==> config.mk <==
export PLATFORM = asap7
export DESIGN_NAME = bpu
export DESIGN_NICKNAME = d
export VERILOG_FILES = /design/src/rtl/cotm32_pkg.sv /design/src/rtl/bu.sv /design/src/rtl/bpu.sv
export SDC_FILE = /design/constraint.sdc
export NUM_CORES = 1
export LEC_CHECK = 0
export ABC_AREA = 1
export ABC_CLOCK_PERIOD_IN_PS = 2330
export CAP_MARGIN = 20
export CORE_MARGIN = 1
export CORE_UTILIZATION = 30
export CORNER = TC
export CTS_CLUSTER_SIZE = 28
export DETAILED_ROUTE_END_ITERATION = 6
export DONT_BUFFER_PORTS = 1
export GPL_ROUTABILITY_DRIVEN = 0
export PLACE_DENSITY = 0.56
export SKIP_LAST_GASP = 1
export SYNTH_ARGS = -nofsm -noshare
export SYNTH_HDL_FRONTEND = slang
export SYNTH_SLANG_ARGS = --single-unit
==> constraint.sdc <==
# times in ps, capacitances in fF
create_clock -name i_clk -period 2330 [get_ports i_clk]
set_input_delay 116.5 -clock i_clk [delete_from_list [all_inputs] [get_ports i_clk]]
set_output_delay 116.5 -clock i_clk [all_outputs]
set_load 2 [all_outputs]
==> src/rtl/cotm32_pkg.sv <==
// cotm32_pkg: shared types and defaults for the cotm32 branch path.
//   bu_op_t         branch compare operation encoding (codes 8..15 undefined)
//   CORE_XLEN       datapath / PC width
//   BPU_ENTRIES     default branch-history-table depth
//   BPU_CNT_BITS    default saturating-counter width
//   is_cond_branch  true for the conditional compares (EQ..GEU), which are
//                   the only ops that train the predictor and count in stats
package cotm32_pkg;

  localparam int CORE_XLEN    = 32;
  localparam int BPU_ENTRIES  = 64;
  localparam int BPU_CNT_BITS = 2;

  typedef enum logic [3:0] {
    BU_ALWAYS = 4'd0,
    BU_NEVER  = 4'd1,
    BU_EQ     = 4'd2,
    BU_NE     = 4'd3,
    BU_LT     = 4'd4,
    BU_GE     = 4'd5,
    BU_LTU    = 4'd6,
    BU_GEU    = 4'd7
  } bu_op_t;

  function automatic logic is_cond_branch(input bu_op_t op);
    case (op)
      BU_EQ, BU_NE, BU_LT, BU_GE, BU_LTU, BU_GEU: return 1'b1;
      default:                                    return 1'b0;
    endcase
  endfunction

endpackage

==> src/rtl/bu.sv <==
// bu: combinational branch unit; evaluates a branch compare.
//   i_be    in   1      request valid; o_take forced low when clear
//   i_a     in   XLEN   first compare operand
//   i_b     in   XLEN   second compare operand
//   i_op    in   op     compare operation (undefined codes resolve not-taken)
//   o_take  out  1      branch outcome
module bu
  import cotm32_pkg::*;
#(
  parameter int XLEN = CORE_XLEN
) (
  input  logic            i_be,
  input  logic [XLEN-1:0] i_a,
  input  logic [XLEN-1:0] i_b,
  input  bu_op_t          i_op,
  output logic            o_take
);

  logic signed [XLEN-1:0] w_a_s;
  logic signed [XLEN-1:0] w_b_s;
  logic                   w_res;

  assign w_a_s = i_a;
  assign w_b_s = i_b;

  always_comb begin
    w_res = 1'b0;
    case (i_op)
      BU_ALWAYS: w_res = 1'b1;
      BU_NEVER:  w_res = 1'b0;
      BU_EQ:     w_res = (i_a == i_b);
      BU_NE:     w_res = (i_a != i_b);
      BU_LT:     w_res = (w_a_s <  w_b_s);
      BU_GE:     w_res = (w_a_s >= w_b_s);
      BU_LTU:    w_res = (i_a <  i_b);
      BU_GEU:    w_res = (i_a >= i_b);
      default:   w_res = 1'b0;
    endcase
  end

  assign o_take = i_be & w_res;

endmodule

==> src/rtl/bpu.sv <==
// bpu: branch prediction and resolution unit.
//   Front end: zero-latency taken/not-taken prediction from a PC-indexed
//   table of saturating counters. Back end: registers the resolved outcome,
//   flags mispredicts, trains the table on conditional branches and keeps
//   branch / mispredict statistics.
//   i_clk         in   1       clock, rising edge
//   i_rst         in   1       async reset, active-high
//   i_pred_pc     in   XLEN    fetch PC to predict
//   o_pred_take   out  1       predicted taken (combinational)
//   i_be          in   1       resolve request valid
//   i_kill        in   1       squash this cycle's resolve
//   i_pc          in   XLEN    PC of the resolving instruction
//   i_a, i_b      in   XLEN    compare operands
//   i_op          in   op      compare operation
//   i_pred_taken  in   1       prediction carried with the instruction
//   o_valid       out  1       registered resolve valid
//   o_take        out  1       registered actual outcome
//   o_mispredict  out  1       registered outcome != carried prediction
//   o_branch_cnt  out  STAT_W  conditional branches resolved (wraps)
//   o_miss_cnt    out  STAT_W  conditional mispredicts (wraps)
module bpu
  import cotm32_pkg::*;
#(
  parameter int XLEN        = CORE_XLEN,
  parameter int BHT_ENTRIES = BPU_ENTRIES,
  parameter int CNT_BITS    = BPU_CNT_BITS,
  parameter int STAT_W      = 32
) (
  input  logic              i_clk,
  input  logic              i_rst,
  input  logic [XLEN-1:0]   i_pred_pc,
  output logic              o_pred_take,
  input  logic              i_be,
  input  logic              i_kill,
  input  logic [XLEN-1:0]   i_pc,
  input  logic [XLEN-1:0]   i_a,
  input  logic [XLEN-1:0]   i_b,
  input  bu_op_t            i_op,
  input  logic              i_pred_taken,
  output logic              o_valid,
  output logic              o_take,
  output logic              o_mispredict,
  output logic [STAT_W-1:0] o_branch_cnt,
  output logic [STAT_W-1:0] o_miss_cnt
);

  localparam int                IDX_W    = $clog2(BHT_ENTRIES);
  localparam logic [CNT_BITS-1:0] CNT_MAX  = {CNT_BITS{1'b1}};
  // Weakly not-taken: MSB clear, all lower bits set.
  localparam logic [CNT_BITS-1:0] CNT_INIT = CNT_MAX >> 1;

  function automatic logic [CNT_BITS-1:0] sat_inc(input logic [CNT_BITS-1:0] c);
    return (c == CNT_MAX) ? c : c + CNT_BITS'(1);
  endfunction

  function automatic logic [CNT_BITS-1:0] sat_dec(input logic [CNT_BITS-1:0] c);
    return (c == '0) ? c : c - CNT_BITS'(1);
  endfunction

  logic [CNT_BITS-1:0] r_table [BHT_ENTRIES];

  logic [IDX_W-1:0]    w_pred_idx;
  logic [IDX_W-1:0]    w_train_idx;
  logic                w_accept;
  logic                w_cond;
  logic                w_take;
  logic                w_miss;

  logic                r_vld_p1;
  logic                r_take_p1;
  logic                r_miss_p1;
  logic [STAT_W-1:0]   r_branch_cnt;
  logic [STAT_W-1:0]   r_miss_cnt;

  // Word-aligned index; upper PC bits alias onto the same entries.
  assign w_pred_idx  = i_pred_pc[IDX_W+1:2];
  assign w_train_idx = i_pc[IDX_W+1:2];

  logic w_unused_pc;
  assign w_unused_pc = ^{i_pred_pc[XLEN-1:IDX_W+2], i_pred_pc[1:0],
                         i_pc[XLEN-1:IDX_W+2], i_pc[1:0]};

  // Reads the registered table, so a same-cycle train is not bypassed.
  assign o_pred_take = r_table[w_pred_idx][CNT_BITS-1];

  assign w_accept = i_be & ~i_kill;
  assign w_cond   = is_cond_branch(i_op);

  bu #(
    .XLEN (XLEN)
  ) u_bu (
    .i_be   (1'b1),
    .i_a    (i_a),
    .i_b    (i_b),
    .i_op   (i_op),
    .o_take (w_take)
  );

  assign w_miss = w_take ^ i_pred_taken;

  // ---- stage p0 -> p1: result registration, training, statistics ----
  always_ff @(posedge i_clk or posedge i_rst) begin
    if (i_rst) begin
      for (int i = 0; i < BHT_ENTRIES; i++) r_table[i] <= CNT_INIT;
    end else if (w_accept && w_cond) begin
      r_table[w_train_idx] <= w_take ? sat_inc(r_table[w_train_idx])
                                     : sat_dec(r_table[w_train_idx]);
    end
  end

  always_ff @(posedge i_clk or posedge i_rst) begin
    if (i_rst) begin
      r_vld_p1  <= 1'b0;
      r_take_p1 <= 1'b0;
      r_miss_p1 <= 1'b0;
    end else begin
      r_vld_p1  <= w_accept;
      r_take_p1 <= w_accept & w_take;
      r_miss_p1 <= w_accept & w_miss;
    end
  end

  always_ff @(posedge i_clk or posedge i_rst) begin
    if (i_rst) begin
      r_branch_cnt <= '0;
      r_miss_cnt   <= '0;
    end else if (w_accept && w_cond) begin
      r_branch_cnt <= r_branch_cnt + STAT_W'(1);
      if (w_miss) r_miss_cnt <= r_miss_cnt + STAT_W'(1);
    end
  end

  assign o_valid      = r_vld_p1;
  assign o_take       = r_take_p1;
  assign o_mispredict = r_miss_p1;
  assign o_branch_cnt = r_branch_cnt;
  assign o_miss_cnt   = r_miss_cnt;

endmodule

==> results of run 1 <==
==> cell families after synthesis <==
family                   synth area share (%)
AND/OR/NAND/NOR                         25.46
AO/OA/AOI/OAI                           21.89
buffers and inverters                   9.067
flip-flops                              34.80
XOR/XNOR                                8.579
adder cells (fa/ha/maj)                0.1853
other                                 0.02059
==> power by group through the flow <==
stage | logic, mW | registers, mW | clock network [mW]
6_report | 0.0600 | 0.0766 | 0.100
5_1_grt | 0.0640 | 0.0769 | 0.106
4_1_cts | 0.0608 | 0.0767 | 0.103
3_5_place_dp | 0.0606 | 0.0782 | 0
3_3_place_gp | 0.0602 | 0.0782 | 0
2_1_floorplan | 0.0593 | 0.0782 | 0
==> metal layers <==
metal	track usage, %	share of wire (%)
M4	3.387	10
M7	0	0
M5	1.572	2.6
M6	0	0
M2	14.77	38
M3	13.51	49
==> metrics by stage <==
step                      setup slack [ps]  hold WS [ps]  power [mW]  area [um^2]
after floorplan                       1364         59.34      0.1375        220.9
after global placement                1663         62.79      0.1383        222.7
after detailed placement              1663         62.82      0.1388        222.7
after CTS                             1748         22.99      0.2401        230.9
after global routing                  1727         24.93      0.2465        230.9
final                                 1740         32.82      0.2370        230.9
==> worst max-delay path, stage by stage <==
cell and delay (ps):
INVx2 12, AND3x1 113, INVx1 43, OAI21x1 22, AOI221x1 16, AO21x1 33
NAND2x1 14, NOR2x1 15, NAND2x1 17, INVx1 12, MAJx2 100, BUFx3 84
AOI21x1 25
==> cell type report <==
class                      instances  area, um^2
clock buffer                      17       5.307
clock inverter                    15       2.901
fill                            3316       472.1
inverter                         297       13.11
multi-input combinational       1105       119.2
sequential                       195       73.92
tap                              246       7.173
tie                              195       8.529
timing repair buffer               9      0.7873
==> path summary, 6_finish.rpt <==
| check | startpoint | end | slack (ps) | depth (start not counted) |
|---|---|---|---|---|
| max | i_pc[2] | r_table[123] | 1740 | 13 |
| min | i_kill | o_valid | 33 | 1 |
| max reg2reg | r_table[64] | r_table[123] | 1858 | 12 |
| min reg2reg | o_miss_cnt[12] | o_miss_cnt[12] | 63 | 1 |
| max in group asynchronous | i_rst | r_table[122] | 2061 | 2 |
| min in group asynchronous | i_rst | r_table[59] | 50 | 1 |
==> state kept, by name, indices dropped and copies added, names as in the netlist <==
register and flops:
r_table 128, o_branch_cnt 32, o_miss_cnt 32, o_mispredict 1, o_take 1, o_valid 1
==> cell usage in the layout, fill, tap and decap left out, drive strengths merged <==
cell       count
AOI22         10
AOI211         7
CKINVDC        6
NOR3           1
XOR2          81
OR5            3
NAND2        158
AOI21        192
OR4            7
OAI21         55
OR2            3
NOR2         253
INV          306
AND4          10
AO22          17
MAJ            3
NAND3          9
AO21          52
AO31           1
AND3          25
OA211          1
TIEHI        195
AND5           7
BUF           26
AOI221        16
AO221          3
OR3           20
AND2          98
DFFASRHQN    195
OA21          41
XNOR2         32
==> reports/qor.yml, run 1 <==
cts:
  cts_hold_buf: 0
  path_clk_slew_ps: 16
  clockBufferDepth: 2
  numCtsBuffers: 17
  clock-sinks: 195
  cts_resized: 0
  cts_root_buf: "BUFx8"
  tritoncts: "built"
  clk_latency_ps: 88
  h-tree-depth: 4
  cts_setup_buffers: 0
synth:
  ys_types: 40
  synthTopCellsByArea: "DFFASRHQNx1 35%, AOI21x1 11%, NOR2x1 10%"
  synthArstFlopShare_pct: 100.0
  yosys_most_used_dff: "DFFASRHQNx1"
  postSynthCellCount: 1646
  syn_area_um2: 212.4
  ys_warn_count: 1
  yosys-top-cells-count: "292 x INVx1, 244 x NOR2x1, 195 x DFFASRHQNx1"
  synth_top_area_share_pct: 34.80
  synth_most_common_cell: "INVx1"
  synth_top_area_cell: "DFFASRHQNx1"
  ys_ff_latch: 195
  yosysSeqAreaShare_pct: 34.80
  synth_area_per_cell_um2: 0.1291
sta:
  fmax_mhz: 1694
  worst_clock_skew_ps: 13.02
  hold_viol: 0
  timing.setup.tns_ps: 0
  setup_viol_count_final: 0
  maxSlewHeadroom_pct: 24.39
  worst_pin_slew_ps: 241.9
  rsz0062_at_grt: "no"
  drv_slew: 0
  timing.final.crit_share_pct: 25.34
  fin_crit_ps: 590.5
floorplanning:
  rows: 98
  die_area_um2: 818.5
  pin_count: 205
  fp.dieW_um: 28.61
  core_um2: 703.0
  die_y_um: 28.61
  start_util_pct: 30.22
critical_path:
  end_kind: "flip-flop"
  crit_type: "in -> reg"
  path_max_fanout: 37
  worstSetupStartpointType: "input pin"
  cp.required_ps: 2387
  arrival_ps: 648
outcome:
  status: "completed"
finish:
  diodes: 0
  final_util_pct: 32.85
  finalNetCount: 1957
  area_growth_syn_to_layout_pct: 8.710
  fin_cells: 2079
  drive_gt1_share_pct: 17.24
routing:
  ant_nets: 0
  initialDrtViolationCount: 252
  dr_wl_m3_mm: 2.184
  drc_errors: 0
  wl_per_cell_um: 2.160
  wirelength_m2_mm: 1.723
  vias: 13841
  wl_m4_um: 465
  viasPerCell: 6.658
  first_pass_iters: 4
  wirelength_mm: 4.491
pwr:
  p_clk_share_pct: 42.4
  p_per_area_mw_per_mm2: 1026
  power_leakage_nw: 158.4
  switchingPower_mw: 0.09022
  vdd_drop_max_uv: 807.6
  p_comb_share_pct: 25.3
  p_int_mw: 0.1466
  seqPwrFrac_pct: 32.3
  swShare_pct: 38.07
placed_design:
  port_buffers: 0
  dp.cells: 2047
  dp_hpwl_mm: 3.303
global_route:
  grt_pass1_vias: 13194
  gr-total-overflow: 0
  grt_max_degree: 64
  grt_pass1_wl_mm: 7.080
  grt_usage_pct: 6.785
flow_run:
  maxCapViolations: 0
hold_path:
  min_path_type: "in -> reg"
Note: power is estimated with default switching activity, not from simulation.
==> run 2, diff against run 1 <==
--- a/config.mk
+++ b/config.mk
@@ -5,8 +5,8 @@
 export SDC_FILE = /design/constraint.sdc
 export NUM_CORES = 1
 export LEC_CHECK = 0
-export ABC_AREA = 1
-export ABC_CLOCK_PERIOD_IN_PS = 2330
+export ABC_AREA = 0
+export ABC_CLOCK_PERIOD_IN_PS = 520
 export CAP_MARGIN = 20
 export CORE_MARGIN = 1
 export CORE_UTILIZATION = 30
@@ -15,7 +15,7 @@
 export DETAILED_ROUTE_END_ITERATION = 6
 export DONT_BUFFER_PORTS = 1
 export GPL_ROUTABILITY_DRIVEN = 0
-export PLACE_DENSITY = 0.56
+export PLACE_DENSITY = 0.58
 export SKIP_LAST_GASP = 1
 export SYNTH_ARGS = -nofsm -noshare
 export SYNTH_HDL_FRONTEND = slang
==> constraint.sdc (replaced) <==
# times in ps, capacitances in fF
create_clock -name i_clk -period 520 [get_ports i_clk]
set_input_delay 26 -clock i_clk [delete_from_list [all_inputs] [get_ports i_clk]]
set_output_delay 26 -clock i_clk [all_outputs]
set_load 2 [all_outputs]
==> run 2 against run 1 <==
Non-clock buffer count grew 38. Sequential power grew to 5.8 times the previous value. Critical path type is now reg -> reg. Largest cell class unchanged. Sequential share of layout area rose by 4.6 points. First-iteration DRC count is 25% higher. Design area shrank 13%. Global-route usage is 0.44 points higher.
==> reports/qor.yml, run 2 <==
critical_path:
  path_cells: "OR4x1 > OR5x1 > OR3x1 > OR5x1 > OR3x1 > OR3x1 > OR5x1 > BUFx3 > OR4x1 > XNOR2x2"  # was INVx2 > AND3x1 > INVx1 > OAI21x1 > AOI221x1 > AO21x1 > NAND2x1 > NOR2x1 > NAND2x1 > INVx1 > MAJx2 > BUFx3 > AOI21x1
  startpoint: "o_branch_cnt[0]"  # was i_pc[2]
  r2r_end: "o_branch_cnt[27]"  # was r_table[123]
  cp-endpoint: "o_branch_cnt[27]"  # was r_table[123]
  cp_slowest_cell: "DFFASRHQNx1"  # was AND3x1
  r2r_start: "o_branch_cnt[0]"  # was r_table[64]
  arrival_ps: 573  # was 648 ps
  end_kind: "flip-flop"  # unchanged
  path_max_fanout: 4  # was 37
  cp.required_ps: 582  # was 2387 ps
  worstSetupStartpointType: "flip-flop"  # was input pin
  max_stage_delay_ps: 68  # was 113 ps
  ff2ff_path_depth: 10  # was 12
  crit_type: "reg -> reg"  # was in -> reg
  reg2reg_slack_ps: 9  # was 1858 ps
flow_run:
  maxCapViolations: 0  # unchanged
finish:
  mostFrequentLayoutCells: "195 x DFFASRHQNx1, 195 x TIEHIx1, 194 x NAND2x1, 158 x INVx1, 139 x OA21x2"  # was 291 x INVx1, 244 x NOR2x1, 195 x DFFASRHQNx1, 195 x TIEHIx1, 192 x AOI21x1
  diodes: 0  # unchanged
  drive_gt1_share_pct: 30.27  # was 17.24%
  largest_reg_flops: 128  # unchanged
  area_growth_syn_to_layout_pct: 11.63  # was 8.710%
  fin_cells: 1693  # was 2079
  finalNetCount: 1637  # was 1957
  regMostFlops: "r_table"  # unchanged
routing:
  vias: 12822  # was 13841
  wl_per_cell_um: 2.498  # was 2.160 um
  initialDrtViolationCount: 314  # was 252
  wirelength_mm: 4.229  # was 4.491 mm
  ant_nets: 0  # unchanged
  viasPerCell: 7.574  # was 6.658
  first_pass_iters: 6  # was 4
  drc_errors: 0  # unchanged
floorplanning:
  start_util_pct: 30.36  # was 30.22%
  core_um2: 595.7  # was 703.0 um^2
  die_area_um2: 705.2  # was 818.5 um^2
  pin_count: 205  # unchanged
  rows: 90  # was 98
  die_y_um: 26.56  # was 28.61 um
  fp.dieW_um: 26.56  # was 28.61 um
placed_design:
  port_buffers: 0  # unchanged
  dp_hpwl_mm: 2.931  # was 3.303 mm
  dp.cells: 1640  # was 2047
  dp_slack_ps: 8.560  # was 1663 ps
global_route:
  use_m2_pct: 16.79  # was 14.77%
  grt_usage_pct: 7.221  # was 6.785%
  grt_util_m3_pct: 13.48  # was 13.51%
  grt_pass1_wl_mm: 6.360  # was 7.080 mm
  grt_max_degree: 65  # was 64
  m4_usage_pct: 3.491  # was 3.387%
  grt_pass1_vias: 11440  # was 13194
  gr-total-overflow: 0  # unchanged
  busiest_layer: "M2"  # unchanged
synth:
  yosysSeqAreaShare_pct: 40.86  # was 34.80%
  yosys_most_used_dff: "DFFASRHQNx1"  # unchanged
  syn_area_um2: 180.9  # was 212.4 um^2
  synth_area_per_cell_um2: 0.1382  # was 0.1291 um^2
  synth_top_area_share_pct: 40.86  # was 34.80%
  synth_most_common_cell: "DFFASRHQNx1"  # was INVx1
  synthTopCellsByArea: "DFFASRHQNx1 41%, NAND2x1 9.4%, OA21x2 7.8%"  # was DFFASRHQNx1 35%, AOI21x1 11%, NOR2x1 10%
  ys_ff_latch: 195  # unchanged
  postSynthCellCount: 1309  # was 1646
  ys_types: 37  # was 40
  synth_top_area_cell: "DFFASRHQNx1"  # unchanged
  yosys-top-cells-count: "195 x DFFASRHQNx1, 194 x NAND2x1, 159 x INVx1"  # was 292 x INVx1, 244 x NOR2x1, 195 x DFFASRHQNx1
  ys_warn_count: 1  # unchanged
  synthArstFlopShare_pct: 100.0  # unchanged
sta:
  worst_pin_slew_ps: 228.7  # was 241.9 ps
  fmax_mhz: 1956
  hold_ws_ps: 6.085  # was 32.82 ps
  worst_clock_skew_ps: 10.87  # was 13.02 ps
  timing.setup.tns_ps: 0  # unchanged
  drv_slew: 0  # unchanged
  rsz0062_at_grt: "yes"  # was no
  maxSlewHeadroom_pct: 28.54  # was 24.39%
  timing.final.crit_share_pct: 98.29
  fin_ws_ps: 8.869  # was 1740 ps
  fin_crit_ps: 511.1
  hold_viol: 0  # unchanged
  setup_viol_count_final: 0  # unchanged
pwr:
  power_leakage_nw: 158.6  # was 158.4 nW
  p_per_area_mw_per_mm2: 5639  # was 1026 mW/mm^2
  vdd_drop_max_uv: 2671  # was 807.6 uV
  p_total_mw: 1.139  # was 0.2370 mW
hold_path:
  min_path_type: "in -> reg"  # unchanged
cts:
  cts_root_buf: "BUFx8"  # unchanged
  h-tree-depth: 4  # unchanged
  clockBufferDepth: 2  # unchanged
  clk_latency_ps: 88  # about the same
  clock-sinks: 195  # unchanged
  tritoncts: "built"  # unchanged
  numCtsBuffers: 17  # unchanged
  cts_resized: 0  # unchanged
  path_clk_slew_ps: 16  # about the same
outcome:
  status: "completed"  # unchanged
==> run 2: cell types whose count changed in the layout (fill, tap and decap cells not counted), moves of 44 or more <==
cell     change
AND2x2      -65
AOI21x1    -191
OAI21x1     -44
XNOR2x2     +59
INVx1      -133
XOR2x2      -79
OA21x2      +98
NOR2x1     -226
OR3x1       +65
==> run 2: worst min-delay path by stage <==
stage,endpoint,slack (ps),depth (start not counted),startpoint
after floorplan,o_valid,26,1,i_kill
after global placement,o_valid,33,1,i_kill
after detailed placement,o_valid,33,1,i_kill
after CTS,r_table[17],3,3,i_pc[3]
after global routing,r_table[17],2,3,i_pc[3]
final,o_miss_cnt[3],6,5,i_pred_taken
==> run 2: power breakdown <==
part           internal, mW  switching (mW)
clock network         0.244           0.209
registers             0.413          0.0304
logic                 0.112           0.130
total                 0.769           0.370
==> run 2: layer usage <==
layer	part of all wire, %	routed length (um)
M2	39	1656
M3	46	1957
M4	12	503
M5	2.6	111
M6	0	0
M7	0	0
==> run 2: timing repair <==
item | CTS | global route
endpoints found under the setup margin | 0 | 4
setup buffers | 0 | 5
hold endpoints to repair | 97 | 0
hold buffers | 16 | 0
==> run 2: worst max-delay path: cells and delay by family, from the launching register on <==
| family | cells | cell delay, ps |
|---|---|---|
| flops | 1 | 68 |
| simple gates | 8 | 359 |
| xor+xnor | 1 | 30 |
| buf+inv | 1 | 27 |
==> run 2: kinds of logic after synthesis <==
kind of cell | share of synthesized area (%)
buf+inv | 6.633
simple gates | 22.79
xor+xnor | 7.721
other cells | 0.02418
fa+ha+maj | 1.451
compound gates | 20.52
flops | 40.86
==> run 2: final cells by class <==
type	count	area [um^2]
inverters	159	7.028
repair buffers	47	4.345
fillers	2738	393.8
multi-input cells	885	94.95
flip-flops and latches	195	73.92
tie cells	195	8.529
well taps	180	5.249
clock inverters	14	2.435
clock buffers	18	5.482
==> run 2: per-stage QoR <==
step	util [%]	area (um^2)
after floorplan	-	189.4
after global placement	32.30	192.4
after detailed placement	32.30	192.4
after CTS	33.82	201.5
after global routing	33.90	201.9
final	33.90	201.9
==> run 3, diff against run 2 <==
--- a/config.mk
+++ b/config.mk
@@ -5,7 +5,7 @@
 export SDC_FILE = /design/constraint.sdc
 export NUM_CORES = 1
 export LEC_CHECK = 0
-export ABC_AREA = 0
+export ABC_AREA = 1
 export ABC_CLOCK_PERIOD_IN_PS = 520
 export CAP_MARGIN = 20
 export CORE_MARGIN = 1
==> run 3 against run 2 <==
Critical path depth grew 1. Cell count is 24% higher. Setup slack better by 120 ps. First-iteration DRC count decreased by 33%. Worst hold slack gained 3.3 ps.
==> reports/qor.yml, run 3 (synthesis gave the netlist of run 1 again) <==
outcome:
  status: "completed"  # unchanged
cts:
  path_clk_slew_ps: 17  # was 16 ps
  clk_latency_ps: 87  # was 88 ps
  h-tree-depth: 4  # unchanged
  tritoncts: "built"  # unchanged
  numCtsBuffers: 17  # unchanged
  cts_resized: 0  # unchanged
  cts_root_buf: "BUFx8"  # unchanged
  cts_setup_buffers: 0  # unchanged
  clock-sinks: 195  # unchanged
  clockBufferDepth: 2  # unchanged
  cts_hold_buf: 17  # was 16
sta:
  worst_clock_skew_ps: 12.85  # was 10.87 ps
  worst_pin_slew_ps: 241.7  # was 228.7 ps
  hold_viol: 0  # unchanged
  fin_crit_ps: 387.2  # was 511.1 ps
  fmax_mhz: 2583  # was 1956 MHz
  timing.setup.tns_ps: 0  # unchanged
  drv_slew: 0  # unchanged
  hold_ws_ps: 9.383  # was 6.085 ps
  rsz0062_at_grt: "no"  # was yes
  maxSlewHeadroom_pct: 24.47  # was 28.54%
  timing.final.crit_share_pct: 74.46  # was 98.29%
  setup_viol_count_final: 0  # unchanged
critical_path:
  worstSetupStartpointType: "flip-flop"  # unchanged
  ff2ff_path_depth: 11  # was 10
  path_max_fanout: 4  # unchanged
  crit_type: "reg -> reg"  # unchanged
  cp.required_ps: 585  # was 582 ps
  end_kind: "flip-flop"  # unchanged
  reg2reg_slack_ps: 133  # was 9 ps
  arrival_ps: 452  # was 573 ps
  r2r_start: "o_branch_cnt[1]"  # was o_branch_cnt[0]
  r2r_end: "o_branch_cnt[19]"  # was o_branch_cnt[27]
global_route:
  grt_max_degree: 78  # was 65
  gr-total-overflow: 0  # unchanged
  grt_pass1_wl_mm: 7.088  # was 6.360 mm
  grt_usage_pct: 6.801  # was 7.221%
  grt_pass1_vias: 13137  # was 11440
placed_design:
  dp_hpwl_mm: 3.314  # was 2.931 mm
  post_dp_cell_area_um2: 224.0  # was 192.4 um^2
  port_buffers: 0  # unchanged
  dp.cells: 2056  # was 1640
routing:
  first_pass_iters: 4  # was 6
  viasPerCell: 6.676  # was 7.574
  wirelength_m2_mm: 1.708  # was 1.656 mm
  wl_m4_um: 488  # was 503 um
  vias: 14054  # was 12822
  dr_wl_m3_mm: 2.229  # was 1.957 mm
  ant_nets: 0  # unchanged
  wirelength_mm: 4.564  # was 4.229 mm
  initialDrtViolationCount: 210  # was 314
  wl_per_cell_um: 2.168  # was 2.498 um
  drc_errors: 0  # unchanged
pwr:
  power_leakage_nw: 163.1  # was 158.6 nW
  seqPwrFrac_pct: 31.3  # was 38.9%
  switchingPower_mw: 0.4197  # was 0.3699 mW
  vdd_drop_max_uv: 3208  # was 2671 uV
  swShare_pct: 38.29  # was 32.48%
  p_comb_share_pct: 25.3  # was 21.3%
  p_per_area_mw_per_mm2: 4678  # was 5639 mW/mm^2
  p_clk_share_pct: 43.4  # was 39.8%
  p_int_mw: 0.6761  # was 0.7687 mW
hold_path:
  min_to: "o_take"  # was o_miss_cnt[3]
  min_path_type: "in -> reg"  # unchanged
  min_path_cells: 6  # was 5
  min_from: "i_op[0]"  # was i_pred_taken
floorplanning:
  core_um2: 703.0  # was 595.7 um^2
  fp.dieW_um: 28.61  # was 26.56 um
  die_area_um2: 818.5  # was 705.2 um^2
  rows: 98  # was 90
  pin_count: 205  # unchanged
  die_y_um: 28.61  # was 26.56 um
  start_util_pct: 30.22  # was 30.36%
finish:
  area_growth_syn_to_layout_pct: 10.27  # was 11.63%
  mostFrequentLayoutCell: "INVx1"
  multi_input_area_um2: 119.2  # was 94.95 um^2
  diodes: 0  # unchanged
  seq_area_um2: 73.92  # unchanged
  fin_cells: 2105  # was 1693
  regMostFlops: "r_table"  # unchanged
  final_util_pct: 33.32  # was 33.90%
  mostFrequentLayoutCells: "291 x INVx1, 244 x NOR2x1, 195 x DFFASRHQNx1, 195 x TIEHIx1, 192 x AOI21x1"  # was 195 x DFFASRHQNx1, 195 x TIEHIx1, 194 x NAND2x1, 158 x INVx1, 139 x OA21x2
  drive_gt1_share_pct: 18.40  # was 30.27%
  design_area_um2: 234.3  # was 201.9 um^2
  fill_cells: 3270  # was 2738
  finalNetCount: 1983  # was 1637
  largest_reg_flops: 128  # unchanged
flow_run:
  maxCapViolations: 0  # unchanged
[run 3: cell types whose count changed in the layout (fill, tap and decap cells not counted), sizes merged, moves of 38 or more]
cell,delta
AOI21,+191
OA211,-38
AND2,+65
NOR2,+235
INV,+134
XOR2,+80
OAI21,+44
OA21,-98
OA22,-38
OR3,-65
XNOR2,-54
[run 3: worst max-delay path: stages, from the launching register on]
cell and delay, ps:
DFFASRHQNx1 70, INVx1 28, AND3x1 40, AND4x1 41, AND3x1 39, AND2x2 30
NAND2x1 14, NOR2x1 17, INVx1 18, NOR2x1 17, AND3x1 27, XOR2x2 23
[run 3: metal layers]
layer | up-vias | global-route usage [%] | part of all wire (%)
M5 | 2 | 1.553 | 2.9
M4 | 99 | 3.196 | 11
M2 | 7873 | 14.87 | 37
M1 | 5390 | - | -
M3 | 690 | 13.65 | 49
M7 | - | 0 | 0
M6 | 0 | 0 | 0.088
[run 3: final cells by class]
cell class,instances,share of cell area (%)
clock inverters,14,1.494
tie cells,195,3.641
flip-flops and latches,195,31.56
clock buffers,18,2.353
inverters,297,5.608
well taps,246,3.062
repair buffers,35,1.400
multi-input cells,1105,50.89
[run 3: worst max path at each step]
stage,from,depth (start not counted),end,slack [ps]
after floorplan,i_rst,1,r_table[0],68
after global placement,i_pc[2],12,r_table[76],92
after detailed placement,i_pc[2],12,r_table[72],84
after CTS,o_branch_cnt[1],11,o_branch_cnt[19],131
after global routing,o_branch_cnt[1],11,o_branch_cnt[19],117
final,o_branch_cnt[1],11,o_branch_cnt[19],133
[run 3: metrics by stage]
stage,setup WS (ps),total power [mW]
after global routing,116.9,1.138
final,132.8,1.096
after global placement,91.84,0.6244
after CTS,131.1,1.109
after floorplan,67.77,0.6147
after detailed placement,84.09,0.6269
[run 3: power by group through the flow]
stage | clock network, mW | registers [mW] | logic (mW)
2_1_floorplan | 0 | 0.349 | 0.265
4_1_cts | 0.485 | 0.343 | 0.280
3_3_place_gp | 0 | 0.350 | 0.274
3_5_place_dp | 0 | 0.351 | 0.276
5_1_grt | 0.499 | 0.344 | 0.295
6_report | 0.476 | 0.343 | 0.277
